## src/rtl/idecode_stage_if.sv

```systemverilog
// Fetch/execute/writeback bus seen by the decode stage.
// The slave modport is the decode stage; the master modport is its surroundings.
interface idecode_stage_if;
    logic        stall_v_o;
    logic        bubble_v_o;
    logic [31:0] pc_i;
    logic        inst_v_i;
    logic [31:0] inst_i;
    logic        flush_i;
    logic        stall_v_i;
    logic        ex_load_v_i;
    logic [4:0]  ex_rd_i;
    logic        wb_v_i;
    logic [4:0]  wb_rd_i;
    logic [31:0] wb_data_i;
    logic        valid_o;
    logic [31:0] pc_o;
    logic [6:0]  opcode_o;
    logic [4:0]  rd_o;
    logic [2:0]  funct3_o;
    logic        funct7b5_o;
    logic [4:0]  rs1_o;
    logic [4:0]  rs2_o;
    logic [31:0] rs1_data_o;
    logic [31:0] rs2_data_o;
    logic [31:0] imm_o;
    logic        illegal_o;

    modport slave (
        input  pc_i, inst_v_i, inst_i, flush_i, stall_v_i, ex_load_v_i, ex_rd_i,
               wb_v_i, wb_rd_i, wb_data_i,
        output stall_v_o, bubble_v_o, valid_o, pc_o, opcode_o, rd_o, funct3_o,
               funct7b5_o, rs1_o, rs2_o, rs1_data_o, rs2_data_o, imm_o, illegal_o
    );

    modport master (
        output pc_i, inst_v_i, inst_i, flush_i, stall_v_i, ex_load_v_i, ex_rd_i,
               wb_v_i, wb_rd_i, wb_data_i,
        input  stall_v_o, bubble_v_o, valid_o, pc_o, opcode_o, rd_o, funct3_o,
               funct7b5_o, rs1_o, rs2_o, rs1_data_o, rs2_data_o, imm_o, illegal_o
    );
endinterface

```

## src/rtl/idecode_stage.sv

```systemverilog
// RV32I decode stage: IF/ID register, 32x32 register file, field/immediate decode, load-use hazard.
// Optional macro RVGA_WB_BYPASS_EN forwards same-cycle writeback data onto the register reads.
module idecode_stage #(
    parameter int          NREGS    = 32,
    parameter logic [31:0] NOP_INST = 32'h00000013
) (
    input logic          clk_i,
    input logic          rst_i,
    idecode_stage_if.slave bus
);
    localparam logic [6:0] OPC_LUI    = 7'b0110111;
    localparam logic [6:0] OPC_AUIPC  = 7'b0010111;
    localparam logic [6:0] OPC_JAL    = 7'b1101111;
    localparam logic [6:0] OPC_JALR   = 7'b1100111;
    localparam logic [6:0] OPC_BRANCH = 7'b1100011;
    localparam logic [6:0] OPC_LOAD   = 7'b0000011;
    localparam logic [6:0] OPC_STORE  = 7'b0100011;
    localparam logic [6:0] OPC_OPIMM  = 7'b0010011;
    localparam logic [6:0] OPC_OP     = 7'b0110011;
    localparam logic [6:0] OPC_MISC   = 7'b0001111;
    localparam logic [6:0] OPC_SYSTEM = 7'b1110011;

    logic [31:0] pc_q;
    logic [31:0] inst_q;
    logic        v_q;
    logic [31:0] regs [NREGS];

    logic [6:0]  opcode;
    logic [4:0]  rs1;
    logic [4:0]  rs2;
    logic        uses_rs1;
    logic        uses_rs2;
    logic        legal;
    logic        hazard;
    logic [31:0] imm;

    assign opcode = inst_q[6:0];
    assign rs1    = inst_q[19:15];
    assign rs2    = inst_q[24:20];

    always_comb begin
        uses_rs1 = 1'b0;
        uses_rs2 = 1'b0;
        legal    = 1'b0;
        imm      = 32'h0;
        case (opcode)
            OPC_LUI, OPC_AUIPC: begin
                legal = 1'b1;
                imm   = {inst_q[31:12], 12'b0};
            end
            OPC_JAL: begin
                legal = 1'b1;
                imm   = {{11{inst_q[31]}}, inst_q[31], inst_q[19:12], inst_q[20], inst_q[30:21], 1'b0};
            end
            OPC_JALR, OPC_LOAD, OPC_OPIMM: begin
                legal    = 1'b1;
                uses_rs1 = 1'b1;
                imm      = {{20{inst_q[31]}}, inst_q[31:20]};
            end
            OPC_BRANCH: begin
                legal    = 1'b1;
                uses_rs1 = 1'b1;
                uses_rs2 = 1'b1;
                imm      = {{19{inst_q[31]}}, inst_q[31], inst_q[7], inst_q[30:25], inst_q[11:8], 1'b0};
            end
            OPC_STORE: begin
                legal    = 1'b1;
                uses_rs1 = 1'b1;
                uses_rs2 = 1'b1;
                imm      = {{20{inst_q[31]}}, inst_q[31:25], inst_q[11:7]};
            end
            OPC_OP: begin
                legal    = 1'b1;
                uses_rs1 = 1'b1;
                uses_rs2 = 1'b1;
            end
            OPC_MISC, OPC_SYSTEM: legal = 1'b1;
            default: ;
        endcase
    end

    // Only sources the opcode really reads can create a load-use dependency.
    assign hazard = v_q & bus.ex_load_v_i & (bus.ex_rd_i != 5'd0) &
                    ((uses_rs1 & (bus.ex_rd_i == rs1)) | (uses_rs2 & (bus.ex_rd_i == rs2)));

    always_ff @(posedge clk_i) begin
        if (rst_i) begin
            pc_q   <= 32'h0;
            inst_q <= NOP_INST;
            v_q    <= 1'b0;
        end else if (bus.flush_i) begin
            inst_q <= NOP_INST;
            v_q    <= 1'b0;
        end else if (!(bus.stall_v_i || hazard)) begin
            pc_q   <= bus.pc_i;
            inst_q <= bus.inst_i;
            v_q    <= bus.inst_v_i;
        end
    end

    always_ff @(posedge clk_i) begin
        if (rst_i) begin
            for (int i = 0; i < NREGS; i++) regs[i] <= 32'h0;
        end else if (bus.wb_v_i && (bus.wb_rd_i != 5'd0)) begin
            regs[bus.wb_rd_i] <= bus.wb_data_i;
        end
    end

`ifdef RVGA_WB_BYPASS_EN
    assign bus.rs1_data_o = (rs1 == 5'd0) ? 32'h0 :
                            (bus.wb_v_i && (bus.wb_rd_i == rs1)) ? bus.wb_data_i : regs[rs1];
    assign bus.rs2_data_o = (rs2 == 5'd0) ? 32'h0 :
                            (bus.wb_v_i && (bus.wb_rd_i == rs2)) ? bus.wb_data_i : regs[rs2];
`else
    assign bus.rs1_data_o = (rs1 == 5'd0) ? 32'h0 : regs[rs1];
    assign bus.rs2_data_o = (rs2 == 5'd0) ? 32'h0 : regs[rs2];
`endif

    // A squashed instruction never stalls fetch; a downstream stall always does.
    assign bus.stall_v_o  = (hazard & ~bus.flush_i) | bus.stall_v_i;
    assign bus.bubble_v_o = bus.flush_i;
    assign bus.valid_o    = v_q & ~hazard & ~bus.flush_i & ~rst_i;
    assign bus.pc_o       = pc_q;
    assign bus.opcode_o   = opcode;
    assign bus.rd_o       = inst_q[11:7];
    assign bus.funct3_o   = inst_q[14:12];
    assign bus.funct7b5_o = inst_q[30];
    assign bus.rs1_o      = rs1;
    assign bus.rs2_o      = rs2;
    assign bus.imm_o      = imm;
    assign bus.illegal_o  = v_q & ~legal;
endmodule

```

## src/flat_wrapper.sv

```systemverilog
// flat-port wrapper written by rule: the top's interface ports become plain ports
module idecode_stage_flat 
#(
    parameter int          NREGS    = 32,
    parameter logic [31:0] NOP_INST = 32'h00000013
)
  (clk_i, rst_i, bus_pc_i, bus_inst_v_i, bus_inst_i, bus_flush_i, bus_stall_v_i, bus_ex_load_v_i, bus_ex_rd_i, bus_wb_v_i, bus_wb_rd_i, bus_wb_data_i, bus_stall_v_o, bus_bubble_v_o, bus_valid_o, bus_pc_o, bus_opcode_o, bus_rd_o, bus_funct3_o, bus_funct7b5_o, bus_rs1_o, bus_rs2_o, bus_rs1_data_o, bus_rs2_data_o, bus_imm_o, bus_illegal_o);
  idecode_stage_if bus_i ();
  input logic clk_i;
  input logic rst_i;
  input wire logic [$bits(bus_i.pc_i)-1:0] bus_pc_i;
  input wire logic [$bits(bus_i.inst_v_i)-1:0] bus_inst_v_i;
  input wire logic [$bits(bus_i.inst_i)-1:0] bus_inst_i;
  input wire logic [$bits(bus_i.flush_i)-1:0] bus_flush_i;
  input wire logic [$bits(bus_i.stall_v_i)-1:0] bus_stall_v_i;
  input wire logic [$bits(bus_i.ex_load_v_i)-1:0] bus_ex_load_v_i;
  input wire logic [$bits(bus_i.ex_rd_i)-1:0] bus_ex_rd_i;
  input wire logic [$bits(bus_i.wb_v_i)-1:0] bus_wb_v_i;
  input wire logic [$bits(bus_i.wb_rd_i)-1:0] bus_wb_rd_i;
  input wire logic [$bits(bus_i.wb_data_i)-1:0] bus_wb_data_i;
  output wire logic [$bits(bus_i.stall_v_o)-1:0] bus_stall_v_o;
  output wire logic [$bits(bus_i.bubble_v_o)-1:0] bus_bubble_v_o;
  output wire logic [$bits(bus_i.valid_o)-1:0] bus_valid_o;
  output wire logic [$bits(bus_i.pc_o)-1:0] bus_pc_o;
  output wire logic [$bits(bus_i.opcode_o)-1:0] bus_opcode_o;
  output wire logic [$bits(bus_i.rd_o)-1:0] bus_rd_o;
  output wire logic [$bits(bus_i.funct3_o)-1:0] bus_funct3_o;
  output wire logic [$bits(bus_i.funct7b5_o)-1:0] bus_funct7b5_o;
  output wire logic [$bits(bus_i.rs1_o)-1:0] bus_rs1_o;
  output wire logic [$bits(bus_i.rs2_o)-1:0] bus_rs2_o;
  output wire logic [$bits(bus_i.rs1_data_o)-1:0] bus_rs1_data_o;
  output wire logic [$bits(bus_i.rs2_data_o)-1:0] bus_rs2_data_o;
  output wire logic [$bits(bus_i.imm_o)-1:0] bus_imm_o;
  output wire logic [$bits(bus_i.illegal_o)-1:0] bus_illegal_o;
  assign bus_i.pc_i = bus_pc_i;
  assign bus_i.inst_v_i = bus_inst_v_i;
  assign bus_i.inst_i = bus_inst_i;
  assign bus_i.flush_i = bus_flush_i;
  assign bus_i.stall_v_i = bus_stall_v_i;
  assign bus_i.ex_load_v_i = bus_ex_load_v_i;
  assign bus_i.ex_rd_i = bus_ex_rd_i;
  assign bus_i.wb_v_i = bus_wb_v_i;
  assign bus_i.wb_rd_i = bus_wb_rd_i;
  assign bus_i.wb_data_i = bus_wb_data_i;
  assign bus_stall_v_o = bus_i.stall_v_o;
  assign bus_bubble_v_o = bus_i.bubble_v_o;
  assign bus_valid_o = bus_i.valid_o;
  assign bus_pc_o = bus_i.pc_o;
  assign bus_opcode_o = bus_i.opcode_o;
  assign bus_rd_o = bus_i.rd_o;
  assign bus_funct3_o = bus_i.funct3_o;
  assign bus_funct7b5_o = bus_i.funct7b5_o;
  assign bus_rs1_o = bus_i.rs1_o;
  assign bus_rs2_o = bus_i.rs2_o;
  assign bus_rs1_data_o = bus_i.rs1_data_o;
  assign bus_rs2_data_o = bus_i.rs2_data_o;
  assign bus_imm_o = bus_i.imm_o;
  assign bus_illegal_o = bus_i.illegal_o;
  idecode_stage #(.NREGS(NREGS), .NOP_INST(NOP_INST)) u_core (.clk_i(clk_i), .rst_i(rst_i), .bus(bus_i));
endmodule
```

## config.mk

```make
export PLATFORM = asap7
export DESIGN_NAME = idecode_stage_flat
export DESIGN_NICKNAME = d
export VERILOG_FILES = /design/src/rtl/idecode_stage_if.sv /design/src/rtl/idecode_stage.sv /design/src/flat_wrapper.sv
export SDC_FILE = /design/constraint.sdc
export NUM_CORES = 2
export LEC_CHECK = 0
export BUFFER_PORTS_ARGS = -buffer_cell BUFx2_ASAP7_75t_R
export CORE_MARGIN = 1.2
export CORE_UTILIZATION = 50
export CORNER = TC
export CTS_CLUSTER_DIAMETER = 20
export DETAILED_ROUTE_END_ITERATION = 10
export GPL_TIMING_DRIVEN = 0
export PLACE_DENSITY_LB_ADDON = 0.25
export SYNTH_ARGS = -nofsm -noshare
export SYNTH_HDL_FRONTEND = slang
export SYNTH_SLANG_ARGS = --single-unit
```

## constraint.sdc

```tcl
# times in ps, capacitances in fF
create_clock -name clk_i -period 503 [get_ports clk_i]
set_clock_uncertainty 5 [all_clocks]
set_input_delay 50.3 -clock clk_i [delete_from_list [all_inputs] [get_ports clk_i]]
set_output_delay 50.3 -clock clk_i [all_outputs]
set_load 10 [all_outputs]
```

# Word-level counts from Yosys, hierarchy flattened
# Memory sizes are Yosys's and may differ from the RTL's. A register that Yosys moved wholly into a read port is not among the register bits.
# Index checks and enable logic that the tools add are counted.
# word_totals
ram_bits	1024
output_inout_bits	158
in_bits	113
memories	1
register_bits	65
elab_cells	66
# memory_table
memory	depth	width	read_ports	rd_clocked_by_memory_dff	wr	line	source
u_core.regs	32	32	2	2	32	idecode_stage.sv:26	logic [31:0] regs [NREGS];
# op_classes
n_mux	18
bitwise_logic	17
reduce_logical	14
eq_ne	13
# ops
op	count
one-hot mux 32 bit (5 select lines)	1
2-to-1 mux 32 bit	3
OR reduction 32 bit	1
equality test 7 bit, second input constant	4
2-to-1 mux 5 bit	5
equality test 7 x 6 -> 1 bit, second input constant	3
equality test 7 x 5 -> 1 bit, second input constant	2
OR reduction 11 bit	1
bitwise AND 1 bit	10
equality test 5 bit	2
zero test 5 bit	2
nonzero test 5 bit	2
2-to-1 mux 1 bit	9
equality test 7 x 2 -> 1 bit, second input constant	1
equality test 7 x 4 -> 1 bit, second input constant	1
OR reduction 3 bit	2
OR reduction 6 bit	1
NOT 1 bit	5
OR reduction 2 bit	2
OR 1 bit	2
AND reduction 2 bit	1
logical AND 1 bit	1
logical OR 1 bit	1

# Depth between registers and ports, before layout
# logic_depth
depth_word	10
mapped_depth	10
mapped_depth_nobuf	6

# Least setup slack after synthesis
# No wires, ideal clock.
# synth_timing
path_kind	reg2out
start	register (tool-made name)
end	output port bus_rs2_data_o[23]
path_buffers	2
arrival_ps	320.3
path_stages_with_launch	9
slack_ps	127.4
required_time_ps	447.7
cell_sequence	DFFHQNx1 -> INVx1 -> BUFx2 -> BUFx2 -> OA211x2 -> OR3x1 -> AND3x1 -> OR3x1 -> AND3x1
# synth_lines
item	line	source
end: declaration	flat_wrapper.sv:32	output wire logic [$bits(bus_i.rs2_data_o)-1:0] bus_rs2_data_o;

==> flow_summary.yaml <==
critical_path:
  startpoint_type: "flip-flop"
  critPathMaxFanout: 10
  r2r_start: "u_core.inst_q[1]$_SDFFE_PP1N_"
  path_class: "flip-flop to output port"
  ff2ff_setup_slack_ps: 159
  crit_required_ps: 448
  reg2reg_depth: 8
  critical-path-slowest-cell: "DFFHQNx2"
  path_cells: "BUFx12f > BUFx4f > BUFx3 > OA211x2 > OR3x1 > AND3x1 > OR3x1 > AND3x1 > BUFx3"
  cp_slowest_stage_delay_ps: 80
  cp.arrival_ps: 514
  cp-end-kind: "output port"
drt:
  dr_wl_m3_mm: 18.29
  wl_per_cell_um: 4.988
  drtIter0Drc: 3518
  viasPerCell: 10.47
  drc: 0
  ant_nets: 0
  wl_mm: 44.07
  wl_m4_mm: 9.054
  highest_layer: "M7"
  via_count: 92540
  wl_m2_mm: 11.28
  firstDrtPassIters: 5
grt:
  grt_max_degree: 26
  grt_pass1_vias: 73500
  grt_pass1_wl_mm: 56.40
  gr-total-overflow: 0
  grt_usage_pct: 23.57
floorplanning:
  coreArea_mm2: 0.001873
  die_x_um: 45.82
  initial_core_util_pct: 50.33
  ioPinCount: 271
  die_area_mm2: 0.002100
  row_count: 160
  fp.dieH_um: 45.82
finish:
  n_antenna_cell: 0
  syn2layout_area_growth_pct: 11.41
  seq_area_um2: 311.2
  fillers: 9545
  drive_gt1_share_pct: 45.84
  multi_input_comb_area_um2: 534.6
  nets: 8498
sta:
  period_needed_ps: 568.9
  finalMaxSlewViolations: 0
  rsz0062_at_grt: "true"
  setup-violations-final: 64
  hold_viol_final: 0
  hold_ws_ps: 11.12
  relSlewSlack_pct: 54.44
  fmax_mhz: 1758
  setup_ws_ps: -65.88
  tightest_slew_ps: 145.8
  finalCritPeriodShare_pct: 113.1
place:
  gp_congestion: 0.8246
  hpwl_mm: 33.36
  io_buffers: 267
run_status:
  violations: "setup timing"
  status: "finished with violations"
yosys:
  async_flop_share_pct: 0
  synth_commonest_cells: "1,101 x OA21x2, 1,067 x DFFHQNx1, 928 x OA211x2, 872 x NAND2x1, 805 x BUFx2"
  ys_seq_elements: 1067
  syn_nets: 7898
  synth_area_leaders: "DFFHQNx1 33%, OA21x2 12%, OA211x2 11%, OAI21x1 9.6%, NAND2x1 8.1%"
  ys_seq_area_share_pct: 33.00
  synth_top_area_cell: "DFFHQNx1"
  synth.most_common_cell: "OA21x2"
  synthCells: 7785
  netlist_area_um2: 942.8
  syn_avg_cell_area_um2: 0.1211
  synth_ff_type: "DFFHQNx1"
  synth_warnings: 1
  synth_top_area_share_pct: 33.00
  synth_cell_type_count: 34
clocking:
  htree_levels: 2
  clock-sinks: 1067
  clk_latency_ps: 105
  clk_path_buf_depth: 3
  clk_pin_slew_ps: 18
  cts_root_buf: "BUFx16f"
  cts_buffers: 58
  cts_tree: "done"
hold_path:
  hp-start: "bus_inst_i[20]"
  holdPathStages: 4
  hold_path_class: "input port to flip-flop"
run:
  drv_cap: 0
power:
  irDropWorstVdd_mv: 5.213
  power.leakage_nw: 1188
  finalPower_mw: 6.139
  power_density_mw_per_mm2: 5844
placed cells by master (no fill, tap or decap), types with 10 or more instances in the layout:
master,n
AND2x2,66
AND3x1,107
AND3x2,22
AND4x2,11
AO21x1,236
AO21x2,10
AO32x1,275
BUFx12f,51
BUFx2,1044
BUFx24,61
BUFx3,201
BUFx4f,113
BUFx6f,99
DFFHQNx1,1065
INVx1,578
INVx3,11
NAND2x1,868
NAND2x2,13
NOR2x1,61
OA211x2,928
OA21x2,1101
OAI21x1,778
OAI22x1,60
OR2x2,61
OR3x1,479
OR3x2,21
OR4x1,42
kinds of logic (layout without fill, tap and decap cells):
family	count (synthesis)	in the layout	synth area share, %
flops	1067	1067	33.00
simple gates	1768	1768	16.58
buf+inv	1543	2192	10.47
compound gates	3400	3400	39.83
xor+xnor	7	7	0.1191
cell type report:
class                   count  share of cell area, %
plain buffers             954                  8.310
clock buffers              87                  2.930
clock inverters            22                 0.2651
inverters                 589                  2.483
multi-input cells        5175                  50.89
flip-flops and latches   1067                  29.62
well taps                 401                  1.113
repair buffers            540                  4.383
worst max-delay path by stage:
stage	from	endpoint	slack (ps)
floorplan	flip-flop	bus_rs2_data_o[23]	127
global placement	flip-flop	bus_rs2_data_o[2]	-71
detailed placement	flip-flop	bus_rs2_data_o[2]	-69
CTS	flip-flop	bus_rs1_data_o[23]	-57
global route	flip-flop	bus_rs1_data_o[24]	-64
finish	flip-flop	bus_rs1_data_o[28]	-66
critical path, delay by kind of cell (launching register included):
kind / cells / cell delay [ps]
AOI/OAI and AO/OA: 1 / 38
DFF: 1 / 80
and+or+nand+nor: 4 / 133
buffers and inverters: 4 / 137
power by group:
group / internal, mW / switching [mW] / leakage (nW)
Clock: 1.38 / 0.996 / 52.0
Combinational: 0.427 / 0.723 / 902
Sequential: 2.57 / 0.0403 / 234
Total: 4.38 / 1.76 / 1190
registers in the layout, indices dropped and copies added (netlist names), named ones only:
signal / count
u_core.bus.pc_o: 32
u_core.inst_q: 32
u_core.regs: 992
u_core.v_q: 1
per-layer routing:
layer	GRT usage [%]	vias to the layer above
M5	14.80	527
M1	-	28780
M4	15.38	2919
M3	42.09	12420
M7	0.07600	-
M2	44.71	47840
M6	1.025	53
stage by stage:
stage               area [µm²]  cells  util [%]  setup WS (ps)  TNS (ps)
detailed placement       974.0   8453     51.99         -68.98     -1401
CTS                       1039   8813     55.45         -56.64     -3303
global placement         974.0   8453     51.99         -70.98     -1441
floorplan                942.8   7785         -          127.4         0
global route              1050   8835     56.08         -64.32     -3332
finish                    1050   8835     56.08         -65.88     -3299
repair_timing:
action                     in CTS  in global routing
hold endpoints to repair      107                  0
setup endpoints to repair      74                 75
pin swaps                      25                 49
setup buffers                   8                 13
hold buffers                  239                  0
gates resized for setup       497                289
gates cloned                    4                 11
(Power assumes the default switching activity.)
